===== config.mk =====
export PLATFORM = asap7
export DESIGN_NAME = multicycle_ctrl_flat
export DESIGN_NICKNAME = d
export VERILOG_FILES = /design/src/rtl/multicycle_ctrl_pkg.sv /design/src/rtl/multicycle_ctrl_if.sv /design/src/rtl/multicycle_ctrl_outdec.sv /design/src/rtl/multicycle_ctrl.sv /design/src/flat_wrapper.sv
export SDC_FILE = /design/constraint.sdc
export NUM_CORES = 1
export LEC_CHECK = 0
export BUFFER_PORTS_ARGS = -buffer_cell BUFx2_ASAP7_75t_R
export CAP_MARGIN = 30
export CORE_AREA = 1.2 1.2 5.3 5.5
export CORNER = TC
export CTS_CLUSTER_SIZE = 40
export DETAILED_ROUTE_END_ITERATION = 10
export DIE_AREA = 0 0 6.5 6.7
export GPL_TIMING_DRIVEN = 0
export MAX_ROUTING_LAYER = M5
export PLACE_DENSITY = 0.74
export SYNTH_ARGS = -nofsm -noshare
export SYNTH_HDL_FRONTEND = slang
export SYNTH_SLANG_ARGS = --single-unit

===== constraint.sdc =====
# times in ps, capacitances in fF
create_clock -name clk -period 530 [get_ports clk]
set_input_delay 0 -clock clk [delete_from_list [all_inputs] [get_ports clk]]
set_output_delay 0 -clock clk [all_outputs]
set_load 1 [all_outputs]

===== src/rtl/multicycle_ctrl_pkg.sv =====
// Shared definitions for the multicycle controller: state codes, opcodes,
// ALU control encodings and the control-word bundle.
package mc_ctrl_pkg;

  typedef enum logic [3:0] {
    ST_FETCH    = 4'd0,
    ST_DECODE   = 4'd1,
    ST_MEM_ADDR = 4'd2,
    ST_MEM_RD   = 4'd3,
    ST_MEM_WB   = 4'd4,
    ST_MEM_WR   = 4'd5,
    ST_EXEC     = 4'd6,
    ST_R_WB     = 4'd7,
    ST_BRANCH   = 4'd8,
    ST_JUMP     = 4'd9
  } state_t;

  localparam logic [5:0] OP_R   = 6'b000000;
  localparam logic [5:0] OP_LW  = 6'b100011;
  localparam logic [5:0] OP_SW  = 6'b101011;
  localparam logic [5:0] OP_BEQ = 6'b000100;
  localparam logic [5:0] OP_J   = 6'b000010;

  // 2'b11 is not used by ALU control
  typedef enum logic [1:0] {
    ALU_ADD   = 2'b00,
    ALU_SUB   = 2'b01,
    ALU_FUNCT = 2'b10
  } alu_op_t;

  typedef enum logic [1:0] {
    SRCB_B       = 2'b00,
    SRCB_FOUR    = 2'b01,
    SRCB_IMM     = 2'b10,
    SRCB_IMM_SL2 = 2'b11
  } alu_src_b_t;

  typedef enum logic [1:0] {
    PCSRC_ALU    = 2'b00,
    PCSRC_ALUOUT = 2'b01,
    PCSRC_JUMP   = 2'b10
  } pc_source_t;

  typedef struct packed {
    logic       pc_write;
    logic       pc_write_cond;
    logic       i_or_d;
    logic       mem_read;
    logic       mem_write;
    logic       ir_write;
    logic       mem_to_reg;
    pc_source_t pc_source;
    alu_op_t    alu_op;
    logic       alu_src_a;
    alu_src_b_t alu_src_b;
    logic       reg_write;
    logic       reg_dst;
  } ctrl_word_t;

  function automatic logic is_legal_op(logic [5:0] op);
    return (op == OP_R) || (op == OP_LW) || (op == OP_SW) ||
           (op == OP_BEQ) || (op == OP_J);
  endfunction

endpackage


===== src/rtl/multicycle_ctrl_if.sv =====
// Controller <-> datapath bundle. master = controller, slave = datapath.
interface multicycle_ctrl_if;
  logic [5:0] opcode;
  logic       mem_ready;
  logic       pc_write;
  logic       pc_write_cond;
  logic       i_or_d;
  logic       mem_read;
  logic       mem_write;
  logic       ir_write;
  logic       mem_to_reg;
  logic [1:0] pc_source;
  logic [1:0] alu_op;
  logic       alu_src_a;
  logic [1:0] alu_src_b;
  logic       reg_write;
  logic       reg_dst;
  logic       illegal_op;
  logic [3:0] state;

  modport master (
    input  opcode, mem_ready,
    output pc_write, pc_write_cond, i_or_d, mem_read, mem_write, ir_write,
           mem_to_reg, pc_source, alu_op, alu_src_a, alu_src_b, reg_write,
           reg_dst, illegal_op, state
  );

  modport slave (
    output opcode, mem_ready,
    input  pc_write, pc_write_cond, i_or_d, mem_read, mem_write, ir_write,
           mem_to_reg, pc_source, alu_op, alu_src_a, alu_src_b, reg_write,
           reg_dst, illegal_op, state
  );
endinterface


===== src/rtl/multicycle_ctrl_outdec.sv =====
// Control-word decode of the current state. Pure Moore, except that the
// IR/PC loads in FETCH wait for the memory to return the instruction.
module mc_ctrl_outdec
  import mc_ctrl_pkg::*;
(
  input  state_t     state,
  input  logic       mem_ready,
  output ctrl_word_t cw
);

  // decode state to control word; unlisted signals and unused codes stay 0
  always_comb begin
    cw = '0;
    case (state)
      ST_FETCH: begin
        cw.mem_read  = 1'b1;
        cw.alu_src_b = SRCB_FOUR;
        cw.ir_write  = mem_ready;
        cw.pc_write  = mem_ready;
      end
      ST_DECODE: begin
        cw.alu_src_b = SRCB_IMM_SL2;
      end
      ST_MEM_ADDR: begin
        cw.alu_src_a = 1'b1;
        cw.alu_src_b = SRCB_IMM;
      end
      ST_MEM_RD: begin
        cw.mem_read = 1'b1;
        cw.i_or_d   = 1'b1;
      end
      ST_MEM_WB: begin
        cw.reg_write  = 1'b1;
        cw.mem_to_reg = 1'b1;
      end
      ST_MEM_WR: begin
        cw.mem_write = 1'b1;
        cw.i_or_d    = 1'b1;
      end
      ST_EXEC: begin
        cw.alu_src_a = 1'b1;
        cw.alu_op    = ALU_FUNCT;
      end
      ST_R_WB: begin
        cw.reg_write = 1'b1;
        cw.reg_dst   = 1'b1;
      end
      ST_BRANCH: begin
        cw.alu_src_a     = 1'b1;
        cw.alu_op        = ALU_SUB;
        cw.pc_write_cond = 1'b1;
        cw.pc_source     = PCSRC_ALUOUT;
      end
      ST_JUMP: begin
        cw.pc_write  = 1'b1;
        cw.pc_source = PCSRC_JUMP;
      end
      default: ;
    endcase
  end

endmodule


===== src/rtl/multicycle_ctrl.sv =====
// Multicycle CPU main controller: state register, next-state logic and the
// registered illegal-opcode flag. Control outputs come from mc_ctrl_outdec.
//
// state     | meaning
// ----------+-----------------------------------------------
// FETCH     | read instruction at PC, PC+4; wait mem_ready
// DECODE    | read regs, branch target into ALUOut
// MEM_ADDR  | effective address A + imm
// MEM_RD    | load data read; wait mem_ready
// MEM_WB    | MDR -> rt
// MEM_WR    | store data write; wait mem_ready
// EXEC      | R-type ALU operation
// R_WB      | ALUOut -> rd
// BRANCH    | compare A-B, conditional PC load
// JUMP      | PC <- jump target
module multicycle_ctrl
  import mc_ctrl_pkg::*;
(
  input logic               clk,
  input logic               rst,
  multicycle_ctrl_if.master bus
);

  state_t     state_q;
  logic       illegal_q;
  ctrl_word_t cw;

  // state sequencing; a reset abandons any stalled memory access
  always_ff @(posedge clk or posedge rst) begin
    if (rst) begin
      state_q   <= ST_FETCH;
      illegal_q <= 1'b0;
    end else begin
      illegal_q <= (state_q == ST_DECODE) && !is_legal_op(bus.opcode);
      case (state_q)
        ST_FETCH:  state_q <= bus.mem_ready ? ST_DECODE : ST_FETCH;
        ST_DECODE: begin
          case (bus.opcode)
            OP_LW, OP_SW: state_q <= ST_MEM_ADDR;
            OP_R:         state_q <= ST_EXEC;
            OP_BEQ:       state_q <= ST_BRANCH;
            OP_J:         state_q <= ST_JUMP;
            default:      state_q <= ST_FETCH;
          endcase
        end
        ST_MEM_ADDR: begin
          if (bus.opcode == OP_LW)      state_q <= ST_MEM_RD;
          else if (bus.opcode == OP_SW) state_q <= ST_MEM_WR;
          else                          state_q <= ST_FETCH;
        end
        ST_MEM_RD: state_q <= bus.mem_ready ? ST_MEM_WB : ST_MEM_RD;
        ST_MEM_WR: state_q <= bus.mem_ready ? ST_FETCH : ST_MEM_WR;
        ST_EXEC:   state_q <= ST_R_WB;
        default:   state_q <= ST_FETCH;
      endcase
    end
  end

  mc_ctrl_outdec u_outdec (
    .state     (state_q),
    .mem_ready (bus.mem_ready),
    .cw        (cw)
  );

  assign bus.pc_write      = cw.pc_write;
  assign bus.pc_write_cond = cw.pc_write_cond;
  assign bus.i_or_d        = cw.i_or_d;
  assign bus.mem_read      = cw.mem_read;
  assign bus.mem_write     = cw.mem_write;
  assign bus.ir_write      = cw.ir_write;
  assign bus.mem_to_reg    = cw.mem_to_reg;
  assign bus.pc_source     = cw.pc_source;
  assign bus.alu_op        = cw.alu_op;
  assign bus.alu_src_a     = cw.alu_src_a;
  assign bus.alu_src_b     = cw.alu_src_b;
  assign bus.reg_write     = cw.reg_write;
  assign bus.reg_dst       = cw.reg_dst;
  assign bus.illegal_op    = illegal_q;
  assign bus.state         = state_q;

endmodule


===== src/flat_wrapper.sv =====
// flat-port wrapper written by rule: the top's interface ports become plain ports
module multicycle_ctrl_flat import mc_ctrl_pkg::*;
  (clk, rst, bus_opcode, bus_mem_ready, bus_pc_write, bus_pc_write_cond, bus_i_or_d, bus_mem_read, bus_mem_write, bus_ir_write, bus_mem_to_reg, bus_pc_source, bus_alu_op, bus_alu_src_a, bus_alu_src_b, bus_reg_write, bus_reg_dst, bus_illegal_op, bus_state);
  multicycle_ctrl_if bus_i ();
  input logic clk;
  input logic rst;
  input wire logic [$bits(bus_i.opcode)-1:0] bus_opcode;
  input wire logic [$bits(bus_i.mem_ready)-1:0] bus_mem_ready;
  output wire logic [$bits(bus_i.pc_write)-1:0] bus_pc_write;
  output wire logic [$bits(bus_i.pc_write_cond)-1:0] bus_pc_write_cond;
  output wire logic [$bits(bus_i.i_or_d)-1:0] bus_i_or_d;
  output wire logic [$bits(bus_i.mem_read)-1:0] bus_mem_read;
  output wire logic [$bits(bus_i.mem_write)-1:0] bus_mem_write;
  output wire logic [$bits(bus_i.ir_write)-1:0] bus_ir_write;
  output wire logic [$bits(bus_i.mem_to_reg)-1:0] bus_mem_to_reg;
  output wire logic [$bits(bus_i.pc_source)-1:0] bus_pc_source;
  output wire logic [$bits(bus_i.alu_op)-1:0] bus_alu_op;
  output wire logic [$bits(bus_i.alu_src_a)-1:0] bus_alu_src_a;
  output wire logic [$bits(bus_i.alu_src_b)-1:0] bus_alu_src_b;
  output wire logic [$bits(bus_i.reg_write)-1:0] bus_reg_write;
  output wire logic [$bits(bus_i.reg_dst)-1:0] bus_reg_dst;
  output wire logic [$bits(bus_i.illegal_op)-1:0] bus_illegal_op;
  output wire logic [$bits(bus_i.state)-1:0] bus_state;
  assign bus_i.opcode = bus_opcode;
  assign bus_i.mem_ready = bus_mem_ready;
  assign bus_pc_write = bus_i.pc_write;
  assign bus_pc_write_cond = bus_i.pc_write_cond;
  assign bus_i_or_d = bus_i.i_or_d;
  assign bus_mem_read = bus_i.mem_read;
  assign bus_mem_write = bus_i.mem_write;
  assign bus_ir_write = bus_i.ir_write;
  assign bus_mem_to_reg = bus_i.mem_to_reg;
  assign bus_pc_source = bus_i.pc_source;
  assign bus_alu_op = bus_i.alu_op;
  assign bus_alu_src_a = bus_i.alu_src_a;
  assign bus_alu_src_b = bus_i.alu_src_b;
  assign bus_reg_write = bus_i.reg_write;
  assign bus_reg_dst = bus_i.reg_dst;
  assign bus_illegal_op = bus_i.illegal_op;
  assign bus_state = bus_i.state;
  multicycle_ctrl u_core (.clk(clk), .rst(rst), .bus(bus_i));
endmodule

===== asap7_excerpts/config.mk =====
# Some lines of asap7/config.mk
# The design's config.mk overrides what is set with ?=.
export DONT_USE_CELLS          = *x1p*_ASAP7* *xp*_ASAP7*
export DONT_USE_CELLS          += SDF* ICG*
export PLACE_DENSITY ?= 0.60
export MIN_ROUTING_LAYER       ?= M2
export MIN_CLK_ROUTING_LAYER   ?= M4
export MAX_ROUTING_LAYER       ?= M7

===== asap7_excerpts/tech.lef =====
# Some lines of asap7/lef/asap7_tech_1x_201209.lef
LAYER M2
  TYPE ROUTING ;
  DIRECTION HORIZONTAL ;
  WIDTH 0.018 ;
  PITCH 0.045 0.036 ;
END M2
LAYER M3
  TYPE ROUTING ;
  DIRECTION VERTICAL ;
  PITCH 0.036 ;
  WIDTH 0.018 ;
END M3
LAYER M4
  TYPE ROUTING ;
  DIRECTION HORIZONTAL ;
  PITCH 0.048 ;
  WIDTH 0.024 ;
END M4
LAYER M5
  TYPE ROUTING ;
  DIRECTION VERTICAL ;
  PITCH 0.048 ;
  WIDTH 0.024 ;
END M5
LAYER M6
  TYPE ROUTING ;
  DIRECTION HORIZONTAL ;
  PITCH 0.064 ;
  WIDTH 0.032 ;
END M6
LAYER M7
  TYPE ROUTING ;
  DIRECTION VERTICAL ;
  PITCH 0.064 ;
  WIDTH 0.032 ;
  TYPE ROUTING ;
  DIRECTION VERTICAL ;
END M7
# Some lines of asap7/lef/asap7sc7p5t_28_R_1x_220121a.lef
SITE asap7sc7p5t
  CLASS CORE ;
  SIZE 0.054 BY 0.270 ;
END asap7sc7p5t

===== asap7_excerpts/setRC.tcl =====
# Some lines of asap7/setRC.tcl
# Resistance in kohm and capacitance in fF, per um of wire. Final timing uses extracted values instead.
set_layer_rc -layer M2 -resistance 4.62311E-02 -capacitance 1.84542E-01
set_layer_rc -layer M3 -resistance 3.63251E-02 -capacitance 1.53955E-01
set_layer_rc -layer M4 -resistance 2.03083E-02 -capacitance 1.89434E-01
set_layer_rc -layer M5 -resistance 1.93005E-02 -capacitance 1.71593E-01
set_layer_rc -layer M6 -resistance 1.18619E-02 -capacitance 1.76146E-01
set_layer_rc -layer M7 -resistance 1.25311E-02 -capacitance 1.47030E-01
set_wire_rc -signal -resistance 3.23151E-02 -capacitance 1.73323E-01
set_wire_rc -clock -resistance 5.13971E-02 -capacitance 1.44549E-01

===== asap7_excerpts/cells.lib =====
/* An excerpt, not the whole library; the values are those that the flow read. It holds, for a
   selection of cell families, the type with the most instances after synthesis of the first run.
   Some cells of the worst setup path after synthesis of the first run are included. Some of that
   path's arcs have their delay table, with only the index points near the path's slews and loads.
   Units and nominal conditions, the same in each file, are given once. Other cells, attributes and
   tables are omitted. */
/* asap7/lib/NLDM/asap7sc7p5t_AO_RVT_TT_nldm_211120.lib.gz */
library (asap7sc7p5t_AO_RVT_TT_nldm_211120) {
  delay_model : table_lookup;
  capacitive_load_unit (1,ff);
  leakage_power_unit : "1pW";
  time_unit : "1ps";
  voltage_unit : "1V";
  nom_temperature : 25;
  nom_voltage : 0.7;
  operating_conditions (PVT_0P7V_25C) {
    process : 1;
    temperature : 25;
    voltage : 0.7;
  }
  cell (AO21x1_ASAP7_75t_R) {
    area : 0.08748;
    leakage_power () {
      value : 121.333;
    }
    pin (Y) {
      direction : output;
      function : "(A1 * A2) + (B)";
      max_capacitance : 46.08;
    }
    pin (A1) {
      direction : input;
      capacitance : 0.556025;
    }
    pin (A2) {
      direction : input;
      capacitance : 0.57002;
    }
    pin (B) {
      direction : input;
      capacitance : 0.570737;
    }
  }
}
/* asap7/lib/NLDM/asap7sc7p5t_INVBUF_RVT_TT_nldm_220122.lib.gz */
library (asap7sc7p5t_INVBUF_RVT_TT_nldm_211120) {
  lu_table_template (delay_template_7x7_x1) {
    variable_1 : input_net_transition;
    variable_2 : total_output_net_capacitance;
  }
  cell (BUFx6f_ASAP7_75t_R) {
    area : 0.1458;
    leakage_power () {
      value : 409.272;
    }
    pin (Y) {
      direction : output;
      function : "A";
      max_capacitance : 184.32;
      timing () {
        related_pin : "A";
        timing_sense : positive_unate;
        timing_type : combinational;
        cell_rise (delay_template_7x7_x1) {
          index_1 ("10, 20");
          index_2 ("2.88, 5.76");
          values ( \
            "16.4199, 18.8364", \
            "19.7255, 22.1322" \
          );
        }
      }
    }
    pin (A) {
      direction : input;
      capacitance : 1.20287;
    }
  }
  cell (INVx1_ASAP7_75t_R) {
    area : 0.04374;
    leakage_power () {
      value : 51.1588;
    }
    pin (Y) {
      direction : output;
      function : "!A";
      max_capacitance : 46.08;
    }
    pin (A) {
      direction : input;
      capacitance : 0.619928;
    }
  }
}
/* asap7/lib/NLDM/asap7sc7p5t_SEQ_RVT_TT_nldm_220123.lib */
library (asap7sc7p5t_SEQ_RVT_TT_nldm_220123) {
  lu_table_template (delay_template_7x7) {
    variable_1 : input_net_transition;
    variable_2 : total_output_net_capacitance;
  }
  cell (DFFASRHQNx1_ASAP7_75t_R) {
    area : 0.37908;
    leakage_power () {
      value : 288.555;
    }
    pin (QN) {
      direction : output;
      function : "IQN";
      max_capacitance : 46.08;
      timing () {
        related_pin : "CLK";
        timing_sense : non_unate;
        timing_type : rising_edge;
        cell_rise (delay_template_7x7) {
          index_1 ("5, 10, 20");
          index_2 ("2.88, 5.76");
          values ( \
            "65.0016, 79.1087", \
            "66.7304, 80.8384", \
            "70.0939, 84.197" \
          );
        }
      }
    }
    pin (CLK) {
      direction : input;
      capacitance : 0.462899;
    }
    pin (D) {
      direction : input;
      capacitance : 0.561679;
    }
    pin (RESETN) {
      direction : input;
      capacitance : 0.73979;
    }
    pin (SETN) {
      direction : input;
      capacitance : 1.07945;
    }
    ff (IQN,IQNN) {
      clear : "!SETN";
      clocked_on : "CLK";
      next_state : "!D";
      preset : "!RESETN";
    }
  }
}
/* asap7/lib/NLDM/asap7sc7p5t_SIMPLE_RVT_TT_nldm_211120.lib.gz */
library (asap7sc7p5t_SIMPLE_RVT_TT_nldm_211120) {
  lu_table_template (delay_template_7x7_x1) {
    variable_1 : input_net_transition;
    variable_2 : total_output_net_capacitance;
  }
  cell (AND3x1_ASAP7_75t_R) {
    area : 0.08748;
    leakage_power () {
      value : 100.76;
    }
    pin (Y) {
      direction : output;
      function : "(A * B * C)";
      max_capacitance : 46.08;
      timing () {
        related_pin : "A";
        timing_sense : positive_unate;
        timing_type : combinational;
        cell_rise (delay_template_7x7_x1) {
          index_1 ("40, 80, 160");
          index_2 ("0.72, 1.44, 2.88");
          values ( \
            "30.938, 34.7693, 41.3084", \
            "37.527, 41.366, 47.9587", \
            "46.8281, 50.8046, 57.4809" \
          );
        }
      }
    }
    pin (A) {
      direction : input;
      capacitance : 0.589755;
    }
    pin (B) {
      direction : input;
      capacitance : 0.553015;
    }
    pin (C) {
      direction : input;
      capacitance : 0.55229;
    }
  }
  cell (AND4x1_ASAP7_75t_R) {
    area : 0.10206;
    pin (Y) {
      direction : output;
      function : "(A * B * C * D)";
      max_capacitance : 46.08;
      timing () {
        related_pin : "C";
        timing_sense : positive_unate;
        timing_type : combinational;
        cell_rise (delay_template_7x7_x1) {
          index_1 ("10, 20");
          index_2 ("0.72, 1.44");
          values ( \
            "30.149, 34.2981", \
            "31.9729, 36.1195" \
          );
        }
      }
    }
    pin (A) {
      direction : input;
      capacitance : 0.59462;
    }
    pin (B) {
      direction : input;
      capacitance : 0.552521;
    }
    pin (C) {
      direction : input;
      capacitance : 0.549304;
    }
    pin (D) {
      direction : input;
      capacitance : 0.567779;
    }
  }
  cell (OR5x2_ASAP7_75t_R) {
    area : 0.13122;
    pin (Y) {
      direction : output;
      function : "(A) + (B) + (C) + (D) + (E)";
      max_capacitance : 92.16;
      timing () {
        related_pin : "E";
        timing_sense : positive_unate;
        timing_type : combinational;
        cell_rise (delay_template_7x7_x1) {
          index_1 ("5, 10, 20");
          index_2 ("1.44, 2.88");
          values ( \
            "22.1924, 25.8556", \
            "23.8319, 27.4928", \
            "27.3684, 31.0114" \
          );
        }
      }
    }
    pin (A) {
      direction : input;
      capacitance : 0.517105;
    }
    pin (B) {
      direction : input;
      capacitance : 0.469478;
    }
    pin (C) {
      direction : input;
      capacitance : 0.467634;
    }
    pin (D) {
      direction : input;
      capacitance : 0.469152;
    }
    pin (E) {
      direction : input;
      capacitance : 0.506193;
    }
  }
}

# == Word level (Yosys, flattened, before mapping) ==
# Index checks and enable logic that the tools add are counted.
# op_classes
eq_ne,13
muxes,20
reduce_logical,13
# ops
operator,count
$pmux W4 S6,1
$eq A4 B3 Y1 const B,4
$pmux W4 S4,1
$eq A6 B6 Y1 const B,2
$mux W1,10
$mux W3,3
$eq A4 B2 Y1 const B,2
$eq A4 B4 Y1 const B,2
$pmux W2 S2,2
$reduce_or A2 Y1,4
$eq A6 B2 Y1 const B,1
$eq A6 B3 Y1 const B,1
$logic_not A6 Y1,1
$pmux W2 S3,1
$eq A4 B1 Y1 const B,1
$logic_not A4 Y1,1
$logic_or A1 B1 Y1,4
$mux W4,1
$reduce_or A3 Y1,1
$pmux W1 S2,1
$logic_and A1 B1 Y1,1
$logic_not A1 Y1,1
# word_totals
wordCells,48
in_bits,9
out_inout_bits,21
regBits,5

# == Longest topological paths before layout ==
# Gate-level depths: netlist of the first run.
# depth
ltp_word,7
depth_mapped,5
mapped_depth_nobuf,4

# == Hierarchy ==
# Synthesis of the first run repeated with hierarchy kept, for this count alone.
# hier_totals
cells_unflattened,87
hier_area_um2,9.040
# modules_own_cells
module,n_inst,cells_per_inst,area_each_um2,seq_area_each_um2
multicycle_ctrl,1,50,5.715,1.895
mc_ctrl_outdec,1,37,3.324,0.000

# == Least setup slack after synthesis of the first run ==
# Ideal clock, no wire load.
# synth_path
path_type,reg2reg
start,"register u_core.state_q[1], in the netlist u_core.bus.state[1]"
end,"register u_core.state_q[0], in the netlist u_core.bus.state[0]"
synth_period_minus_slack_ps,220.1
path_buffers,1
setup_slack_ps,309.9
path_stages_with_launch,6
required_time_ps,511.2
setup_ps,18.8
arrival_time_ps,201.3
path_cell_list,DFFASRHQNx1 -> AND3x1 -> BUFx6f -> AND2x4 -> AND4x1 -> OR5x2
# synth_via
elab_chain_len,2
word_cells_on_any_way,7
cone_classes,eq/ne (5); mux (1); reduce/logical (1)
# synth_rtl
item,line_no,source
from (decl),multicycle_ctrl.sv:24,state_t state_q;
from (signal assigned),multicycle_ctrl.sv:36,ST_FETCH: state_q <= bus.mem_ready ? ST_DECODE : ST_FETCH;
from (signal assigned),multicycle_ctrl.sv:51,ST_MEM_RD: state_q <= bus.mem_ready ? ST_MEM_WB : ST_MEM_RD;
from (signal assigned),multicycle_ctrl.sv:52,ST_MEM_WR: state_q <= bus.mem_ready ? ST_FETCH : ST_MEM_WR;
$eq A4 B3 Y1 (tied with other cells),multicycle_ctrl.sv:35,case (state_q)
$pmux W4 S6 (*),multicycle_ctrl.sv:35,
# Mark *: on every way between the ends. The rest lies on a longest branch, timed or not.

# == Final worst setup path of the first run ==
# layout_path
start,"register u_core.state_q[1], in the netlist u_core.bus.state[1]"
end,output port bus_pc_write
# layout_via
elab_chain_len,2
word_cells_on_any_way,3
cone_classes,eq/ne (1); mux (1); reduce/logical (1)
# layout_rtl
item,line_no,source
$eq A4 B4 Y1 or $logic_not A4 Y1 (tied branches),multicycle_ctrl_outdec.sv:14,case (state)
$pmux W1 S2 (*),multicycle_ctrl_outdec.sv:14,
to (decl),flat_wrapper.sv:9,output wire logic [$bits(bus_i.pc_write)-1:0] bus_pc_write;
# Marks and branches as above.

# == Use of the excerpt's cells after synthesis of the first run ==
# synth_cells_by_type
cell_type,count,area_um2
INVx1,11,0.481
AND3x1,9,0.787
DFFASRHQNx1,5,1.895
AO21x1,3,0.262
BUFx6f,2,0.292
OR5x2,1,0.131
AND4x1,1,0.102
other types (19),30,2.931
total,62,6.882

# == Slew, load and delay along the worst setup path after synthesis of the first run ==
# Ideal clock, no wire load.
# synth_path_start
path_type,reg2reg
launch_clock_arrival_ps,0.0
# synth_arcs
cell_type,pins,edge_in_out,in_slew_ps,fanout,output_load_fF,cell_delay_ps,t_out_ps
DFFASRHQNx1,CLK -> QN,rise -> rise,0.0,7,5.05,73.9,73.9
AND3x1,A -> Y,rise -> rise,57.3,1,1.20,36.4,110.2
BUFx6f,A -> Y,rise -> rise,17.9,5,3.52,19.6,129.8
AND2x4,B -> Y,rise -> rise,9.7,5,2.64,19.8,149.6
AND4x1,C -> Y,rise -> rise,11.4,1,0.49,29.1,178.7
OR5x2,E -> Y,rise -> rise,12.8,1,0.56,22.6,201.3
# synth_path_end
arrival_time_ps,201.3
required_time_ps,511.2
setup_slack_ps,309.9

==> flow_summary.ini, run 1 <==
[run_status]
outcome = finished clean

[synthesis]
synth_cell_types = 26
synth-seq-area-share = 0.275
syn_area_sq_um = 6.88
synth_ff_type = DFFASRHQNx1
syn_inst = 62
synth-seq-cells = 5
ys_warn_count = 1
async_flop_share = 1.00
avgSynthCellArea_sq_um = 0.111

[route]
dr.pass1.iters = 2
avgViaCountPerCell = 5.02
drt-wirelength-per-cell_um = 1.26
postRouteAntennaNets = 0
m4_wirelength_um = 16
drc_errors = 0
wl_m3_um = 83
wl_um = 165
wl_m2_um = 55
drtIter0Drc = 12
vias = 657

[power_and_ir_drop]
p_leak_nw = 10.1
power_density_mw_per_mm2 = 2960
irDropWorstVdd_uv = 673

[timing]
whs_ps = 5.13
fin_ws_ps = 289
layout_min_cycle_time_ps = 241
timing.final.crit_share = 0.455
final_hold_viol_count = 0
setup_viol = 0
finalClockSkew_ps = 1.38
setup_tns_ps = 0
rsz0062_at_grt = false
fmax_ghz = 4.15
slew_violations = 0
relSlewSlack = 0.800
worstMarginPinSlew_ps = 64.2

[floorplanning]
die_x_um = 6.50
core_sq_um = 16.4
rows = 15
dieArea_sq_um = 43.6
start_util = 0.420
die_y_um = 6.70
ioPinCount = 30

[grt]
track_usage = 0.0652
grt_pass1_wl_um = 268
grt_pass1_vias = 660
grt_max_degree = 10
overflow = 0

[clocking]
cts_max_level = 1
cts_sinks = 5
cts_buffers = 3
tritoncts = built
clkTransAtPathRegs_ps = 12
clkLatencyLatePin_ps = 35
clk_path_buf_depth = 2
cts_root_buf = BUFx2

[critical_path]
crit_path_max_fanout = 7
arrival_ps = 241
worstSetupEndpointType = output port
crit_type = reg2out
required_ps = 530
startpoint_type = register

[place]
port_buffers = 29
gp_congestion = 0.482
preCtsSetupSlack_ps = 301
hpwlAfterDp_um = 144

[final_layout]
drive_above_1_share = 0.564
nNetsFinal = 111
diodes = 0
synthToLayoutAreaGrowth_pct = 52.3
finish.utilization = 0.639

[job]
drv_cap = 0

[hold_path]
hold_class = in2async
==> power by group <==
group          total, mW  internal, mW  switching, mW
clock network     0.0119       0.00754        0.00437
logic             0.0110       0.00591        0.00508
registers        0.00816       0.00781       0.000347
==> synth_stat cells (2+ instances only) <==
| cell | number | area, sq um |
|---|---|---|
| DFFASRHQNx1 | 5 | 1.90 |
| OA21x2 | 2 | 0.204 |
| OR3x1 | 2 | 0.175 |
| BUFx6f | 2 | 0.292 |
| OR2x2 | 2 | 0.175 |
| AO32x1 | 2 | 0.233 |
| INVx1 | 11 | 0.481 |
| BUFx2 | 2 | 0.146 |
| INVx2 | 2 | 0.117 |
| AND3x1 | 9 | 0.787 |
| AND2x2 | 5 | 0.437 |
| NOR2x1 | 2 | 0.175 |
| AO21x1 | 3 | 0.262 |
==> layout by cell type (no fill, tap or decap), drive strengths merged, types with 2 or more instances in the layout <==
cell       Yosys  final
TIEHI          1      5
OA21           2      2
AO32           2      2
AND4           2      2
NOR2           2      2
OR2            3      3
INV           13     13
AO21           3      3
OR3            2      2
AND2           6      6
AND3          10     10
DFFASRHQN      5      5
BUF            4     39
==> metal layers <==
layer	share of wire	vias to the layer above	track usage
M7	0	-	-
M6	0	0	-
M5	0.061	0	0.0288
M4	0.097	16	0.0213
M3	0.50	41	0.112
M2	0.33	322	0.0818
M1	-	278	-
==> critical path, stage by stage, from the launching register on <==
cell,delay (ps)
DFFASRHQNx1,81
AND3x1,38
BUFx6f,20
AND3x1,29
AO21x1,18
BUFx2,19
==> worst paths after layout <==
check | start | end | slack, ps | cells after the start
max reg2reg | u_core.bus.state[1] | u_core.bus.state[0] | 298 | 5
min | rst | u_core.bus.state[0] | 5 | 4
max | u_core.bus.state[1] | bus_pc_write | 289 | 5
min reg2reg | u_core.bus.state[0] | u_core.bus.state[3] | 114 | 4
min in group clk | bus_opcode[2] | u_core.bus.state[3] | 13 | 4
max in group asynchronous | rst | u_core.bus.state[2] | 513 | 4
==> logic make-up (layout without fill, tap and decap cells) <==
logic type | count (synthesis) | in the layout | share of synthesized area
simple gates | 30 | 30 | 0.426
flops | 5 | 5 | 0.275
other cells | 1 | 5 | 0.00636
compound gates | 8 | 8 | 0.119
buf+inv | 17 | 52 | 0.150
xor+xnor | 1 | 1 | 0.0233
==> state kept, by name (all words and copies together) (netlist names) <==
name / count
u_core.bus.illegal_op: 1
u_core.bus.state: 4
==> through the flow <==
step	instances	area [sq um]	power [mW]
after global routing	131	10.5	0.0327
after CTS	131	10.5	0.0313
after floorplan	66	7.06	0.0151
final	131	10.5	0.0311
after global placement	125	10.0	0.0191
after detailed placement	125	10.0	0.0192
==> layout make-up <==
type	count	area, sq um
flip-flops and latches	5	1.90
inverters	13	0.598
fillers	107	5.92
plain buffers	4	0.437
tie cells	5	0.219
clock buffers	4	0.292
well taps	30	0.875
multi-input cells	39	3.91
repair buffers	31	2.26
==> what timing repair did <==
item | 4_1_cts | 5_1_grt
hold endpoints to repair | 5 | 0
setup endpoints to repair | 0 | 0
hold buffers | 2 | 0
setup buffers | 0 | 0
gates resized for setup | 0 | 0
Note: power is estimated with default switching activity, not from simulation.
==> run 2, diff against run 1 <==
--- a/config.mk
+++ b/config.mk
@@ -7,14 +7,14 @@
 export LEC_CHECK = 0
 export BUFFER_PORTS_ARGS = -buffer_cell BUFx2_ASAP7_75t_R
 export CAP_MARGIN = 30
-export CORE_AREA = 1.2 1.2 5.3 5.5
+export CORE_MARGIN = 1.2
+export CORE_UTILIZATION = 40
 export CORNER = TC
 export CTS_CLUSTER_SIZE = 40
 export DETAILED_ROUTE_END_ITERATION = 10
-export DIE_AREA = 0 0 6.5 6.7
 export GPL_TIMING_DRIVEN = 0
 export MAX_ROUTING_LAYER = M5
-export PLACE_DENSITY = 0.74
+export PLACE_DENSITY = 0.73
 export SYNTH_ARGS = -nofsm -noshare
 export SYNTH_HDL_FRONTEND = slang
 export SYNTH_SLANG_ARGS = --single-unit
==> constraint.sdc (replaced) <==
# times in ps, capacitances in fF
create_clock -name clk -period 200 [get_ports clk]
set_input_delay 0 -clock clk [delete_from_list [all_inputs] [get_ports clk]]
set_output_delay 0 -clock clk [all_outputs]
set_load 1 [all_outputs]
==> run 2 against run 1 <==
Net effect:
- the flow now finishes with violations (negative setup slack)
- sequential power grew to 2.6 times the previous value
- die area fell by 1.6%
- final cell count up 6.1%
- clock skew grew 0.63 ps
- total power rose to 2.9 times the previous value
- sequential share of layout area decreased by 3.2 points
- critical path type is now reg2reg
- critical endpoint is now u_core.bus.state[0]
- largest power group is now combinational cells
==> flow_summary.ini, run 2 (synthesis results as in run 1) <==
[route]
postRouteAntennaNets = 0
avgViaCountPerCell = 5.54
drt-wirelength-per-cell_um = 1.52
drtIter0Drc = 19
wl_m3_um = 108
wl_m2_um = 76
m4_wirelength_um = 19
drc_errors = 0
wl_um = 211
dr.pass1.iters = 2
vias = 770

[run_status]
outcome = complete, but fails checks
violations = negative setup slack

[critical_path]
cp_cell_sequence = BUFx3 -> AND3x2 -> AO32x1 -> OR5x2
crit_buf_inv = 1
crit_family = simple AND/OR/NAND/NOR gates
startpoint_type = register
crit_path_max_fanout = 5
cp_slowest_cell = DFFASRHQNx1
r2r_cells = 4
arrival_ps = 255
crit_cells = 4
worstSetupEndpointType = register
crit_path_max_incr_delay_ps = 76
crit_type = reg2reg
required_ps = 231

[clocking]
cts_buffers = 3
cts_sinks = 5
clk_path_buf_depth = 2
cts_max_level = 1
clkLatencyLatePin_ps = 36
cts_root_buf = BUFx2
clkTransAtPathRegs_ps = 13
tritoncts = built

[grt]
grt_pass1_wl_um = 323
overflow = 0
grt_pass1_vias = 744
track_usage = 0.0767
grt_max_degree = 10

[power_and_ir_drop]
irDropWorstVdd_uv = 1710
p_leak_nw = 15.9
power_density_mw_per_mm2 = 7050

[floorplanning]
die_y_um = 6.55
die_x_um = 6.55
start_util = 0.444
rows = 14
ioPinCount = 30
dieArea_sq_um = 42.9
core_sq_um = 15.5

[hold_path]
hold_class = in2async

[timing]
relSlewSlack = 0.832
final_hold_viol_count = 0
worstMarginPinSlew_ps = 53.8
setup_viol = 14
layout_min_cycle_time_ps = 224
fin_ws_ps = -24.1
finalClockSkew_ps = 2.01
fmax_ghz = 4.46
rsz0062_at_grt = true
slew_violations = 0
timing.final.crit_share = 1.12

[final_layout]
nNetsFinal = 121
drive_above_1_share = 0.640
final_cell_count_no_fill = 139
layout_common_cells = BUFx2, BUFx3, BUFx6f
synthToLayoutAreaGrowth_pct = 85.4
diodes = 0
largest_reg_flops = 4
mostFrequentLayoutCell = BUFx2
finish.utilization = 0.822

[place]
port_buffers = 29
dp.cells = 123
hpwlAfterDp_um = 144
gp_congestion = 0.502
preCtsSetupSlack_ps = -23.4

[job]
drv_cap = 0
## run 2: per-stage QoR
step / hold WS, ps / setup TNS [ps] / cell area [sq um] / total power, mW
3_3_place_gp: 7.77 / -33.2 / 9.99 / 0.0507
5_1_grt: 5.61 / -312 / 12.8 / 0.0941
6_report: 5.17 / -228 / 12.8 / 0.0900
3_5_place_dp: 8.90 / -38.3 / 9.99 / 0.0508
4_1_cts: 4.82 / -223 / 12.2 / 0.0874
2_1_floorplan: -10.5 / -13.7 / 7.06 / 0.0401
## run 2: layer usage
metal | part of all wire | up-vias | track usage
M5 | 0.033 | 0 | 0.0246
M2 | 0.36 | 397 | 0.118
M1 | - | 298 | -
M3 | 0.51 | 62 | 0.132
M4 | 0.090 | 13 | 0.00699
M7 | 0 | - | -
M6 | 0 | 0 | -
## run 2: report_power, final
part | switching (mW) | total (mW) | internal (mW)
sequential | 0.000761 | 0.0215 | 0.0207
combinational | 0.0157 | 0.0364 | 0.0207
clock | 0.0121 | 0.0321 | 0.0200
## run 2: worst register-to-register path, stage by stage (launching register included)
cell         delay [ps]
DFFASRHQNx1          76
BUFx3                32
AND3x2               23
AO32x1               34
OR5x2                55
## run 2: timing repair
item	in CTS	in global routing
setup endpoints to repair	18	19
setup buffers	8	3
hold buffers	2	0
hold endpoints to repair	5	0
gates resized for setup	31	5
cloned	0	0
pin swaps	8	4
## run 2: path summary, 6_finish.rpt
check                                          from             endpoint  slack, ps
max in group asynchronous                       rst  u_core.bus.state[0]        182
worst min-delay path                            rst  u_core.bus.state[2]          5
min in group clk                      bus_opcode[3]  u_core.bus.state[2]         12
worst max-delay path            u_core.bus.state[3]  u_core.bus.state[0]        -24
worst min register to register  u_core.bus.state[0]  u_core.bus.state[2]        133
worst max register to register  u_core.bus.state[3]  u_core.bus.state[0]        -24
## run 2: final cells by class
type | count | area (sq um)
fillers | 77 | 2.76
clock buffers | 4 | 0.292
flip-flops and latches | 5 | 1.90
plain buffers | 3 | 0.437
inverters | 13 | 0.612
tie cells | 5 | 0.219
multi-input cells | 39 | 4.55
repair buffers | 42 | 3.94
well taps | 28 | 0.816
==> run 3, diff against run 2 <==
--- a/config.mk
+++ b/config.mk
@@ -7,14 +7,14 @@
 export LEC_CHECK = 0
 export BUFFER_PORTS_ARGS = -buffer_cell BUFx2_ASAP7_75t_R
 export CAP_MARGIN = 30
-export CORE_MARGIN = 1.2
-export CORE_UTILIZATION = 40
+export CORE_AREA = 1.2 1.2 5.3 5.5
 export CORNER = TC
 export CTS_CLUSTER_SIZE = 40
 export DETAILED_ROUTE_END_ITERATION = 10
+export DIE_AREA = 0 0 6.5 6.7
 export GPL_TIMING_DRIVEN = 0
 export MAX_ROUTING_LAYER = M5
-export PLACE_DENSITY = 0.73
+export PLACE_DENSITY = 0.74
 export SYNTH_ARGS = -nofsm -noshare
 export SYNTH_HDL_FRONTEND = slang
 export SYNTH_SLANG_ARGS = --single-unit
==> constraint.sdc (replaced) <==
# times in ps, capacitances in fF
create_clock -name clk -period 210 [get_ports clk]
set_input_delay 0 -clock clk [delete_from_list [all_inputs] [get_ports clk]]
set_output_delay 0 -clock clk [all_outputs]
set_load 1 [all_outputs]
==> run 3 against run 2 <==
Net effect:
- the run still ends with negative setup slack unresolved
- clock power shrank 4%
- cell area shrank 2.3%
- first-iteration DRC count shrank 21%
- register-to-register slack gained 10 ps
- final cell count grew 0.72%
- clock skew shrank 0.27 ps
- combinational power shrank 15%
- critical endpoint is now bus_alu_src_a
- largest cell class unchanged
==> flow_summary.ini, run 3 (synthesis results as in run 1) <==
[run_status]
outcome = complete, but fails checks
violations = negative setup slack

[route]
wl_um = 189
drc_errors = 0
postRouteAntennaNets = 0
avgViaCountPerCell = 5.02
vias = 703
drt-wirelength-per-cell_um = 1.35
drtIter0Drc = 15
dr.pass1.iters = 3

[critical_path]
r2r_cells = 5
reg2reg_slack_ps = -14
rr_endpoint = u_core.bus.state[0]
r2r_start = u_core.bus.state[1]
arrival_ps = 225
crit_buf_inv = 2
cp_slowest_cell = DFFASRHQNx1
crit_path_max_fanout = 5
startpoint_type = register
worstSetupEndpointType = output port
crit_family = flip-flops
crit_path_max_incr_delay_ps = 72
crit_type = reg2out
cp_cell_sequence = BUFx3 -> AND3x4 -> AO21x1 -> AND2x2 -> BUFx3
cp_common_cell = BUFx3
required_ps = 210

[timing]
setup_viol = 13
timing.final.crit_share = 1.07
rsz0062_at_grt = true
worstMarginPinSlew_ps = 52.6
relSlewSlack = 0.836
slew_violations = 0
whs_ps = 4.09
setup_tns_ps = -119
final_hold_viol_count = 0
layout_min_cycle_time_ps = 225
fmax_ghz = 4.45
fin_ws_ps = -14.8
finalClockSkew_ps = 1.74

[grt]
grt_pass1_vias = 706
track_usage = 0.0697
overflow = 0
grt_max_degree = 10
grt_pass1_wl_um = 289

[power_and_ir_drop]
irDropWorstVdd_uv = 2360
power_density_mw_per_mm2 = 6590
p_leak_nw = 15.3

[final_layout]
layout_common_cells = BUFx2, BUFx3, INVx1
drive_above_1_share = 0.636
mostFrequentLayoutCell = BUFx2
diodes = 0
largest_reg_flops = 4
synthToLayoutAreaGrowth_pct = 81.1
nNetsFinal = 120
nFillCells = 84

[floorplanning]
start_util = 0.420
rows = 15
dieArea_sq_um = 43.6
core_sq_um = 16.4
ioPinCount = 30
die_x_um = 6.50
die_y_um = 6.70

[clocking]
clk_path_buf_depth = 2
cts_sinks = 5
cts_buffers = 3
cts_root_buf = BUFx2
cts_max_level = 1
clkLatencyLatePin_ps = 36
tritoncts = built
clkTransAtPathRegs_ps = 12

[place]
port_buffers = 29
hpwlAfterDp_um = 138
gp_congestion = 0.492
preCtsSetupSlack_ps = -12.2

[hold_path]
hold_class = in2async

[job]
drv_cap = 0
==> run 3: cell types whose count changed in the layout (fill, tap and decap cells not counted), sizes merged <==
cell / before / now
BUF: 49 / 48
==> run 3: how the worst max path moves through the flow <==
stage / slack [ps] / startpoint / to / cells after the start
after floorplan: -3 / u_core.bus.state[1] / u_core.bus.state[0] / 5
after CTS: -16 / u_core.bus.state[3] / bus_alu_src_a / 5
after global placement: -11 / u_core.bus.state[1] / u_core.bus.state[0] / 5
after detailed placement: -12 / u_core.bus.state[1] / u_core.bus.state[0] / 4
after global routing: -22 / u_core.bus.state[3] / bus_pc_source[0] / 5
final: -15 / u_core.bus.state[2] / bus_alu_src_a / 5
==> run 3: stage by stage <==
step,std cells,util,area (sq um),power [mW]
final,140,0.760,12.5,0.0821
after global routing,140,0.760,12.5,0.0862
after CTS,138,0.723,11.9,0.0818
after detailed placement,125,0.612,10.0,0.0484
after global placement,125,0.612,10.0,0.0482
after floorplan,66,-,7.06,0.0382
==> run 3: repair_timing <==
item                       CTS  global route
setup endpoints to repair   12            17
hold buffers                 2             0
gates resized for setup     22             8
setup buffers                8             2
pin swaps                    6             7
hold endpoints to repair     5             0
==> run 3: layer usage <==
layer / track usage / part of all wire / wire, um / vias to the layer above
M7: - / 0 / 0 / -
M5: 0.0391 / 0.085 / 16 / 0
M2: 0.0879 / 0.33 / 63 / 347
M4: 0.0145 / 0.079 / 15 / 17
M6: - / 0 / 0 / 0
M1: - / - / - / 296
M3: 0.120 / 0.50 / 95 / 43
==> run 3: worst reg2reg max path, stage by stage, from the launching register on <==
cell and delay [ps]:
DFFASRHQNx1 68, BUFx3 25, NOR2x1 11, AND3x2 25, AO32x1 34, OR5x2 55
==> run 3: report_power, final <==
| part | internal (mW) | switching, mW | total, mW |
|---|---|---|---|
| Clock | 0.0190 | 0.0116 | 0.0307 |
| Sequential | 0.0197 | 0.000759 | 0.0205 |
| Combinational | 0.0169 | 0.0140 | 0.0310 |
==> run 3: layout make-up <==
class	count	area [sq um]	share of cell area
plain buffers	3	0.437	0.0351
multi-input cells	39	4.45	0.357
inverters	13	0.612	0.0491
tie cells	5	0.219	0.0175
well taps	30	0.875	0.0702
clock buffers	4	0.292	0.0234
flip-flops and latches	5	1.90	0.152
repair buffers	41	3.69	0.296
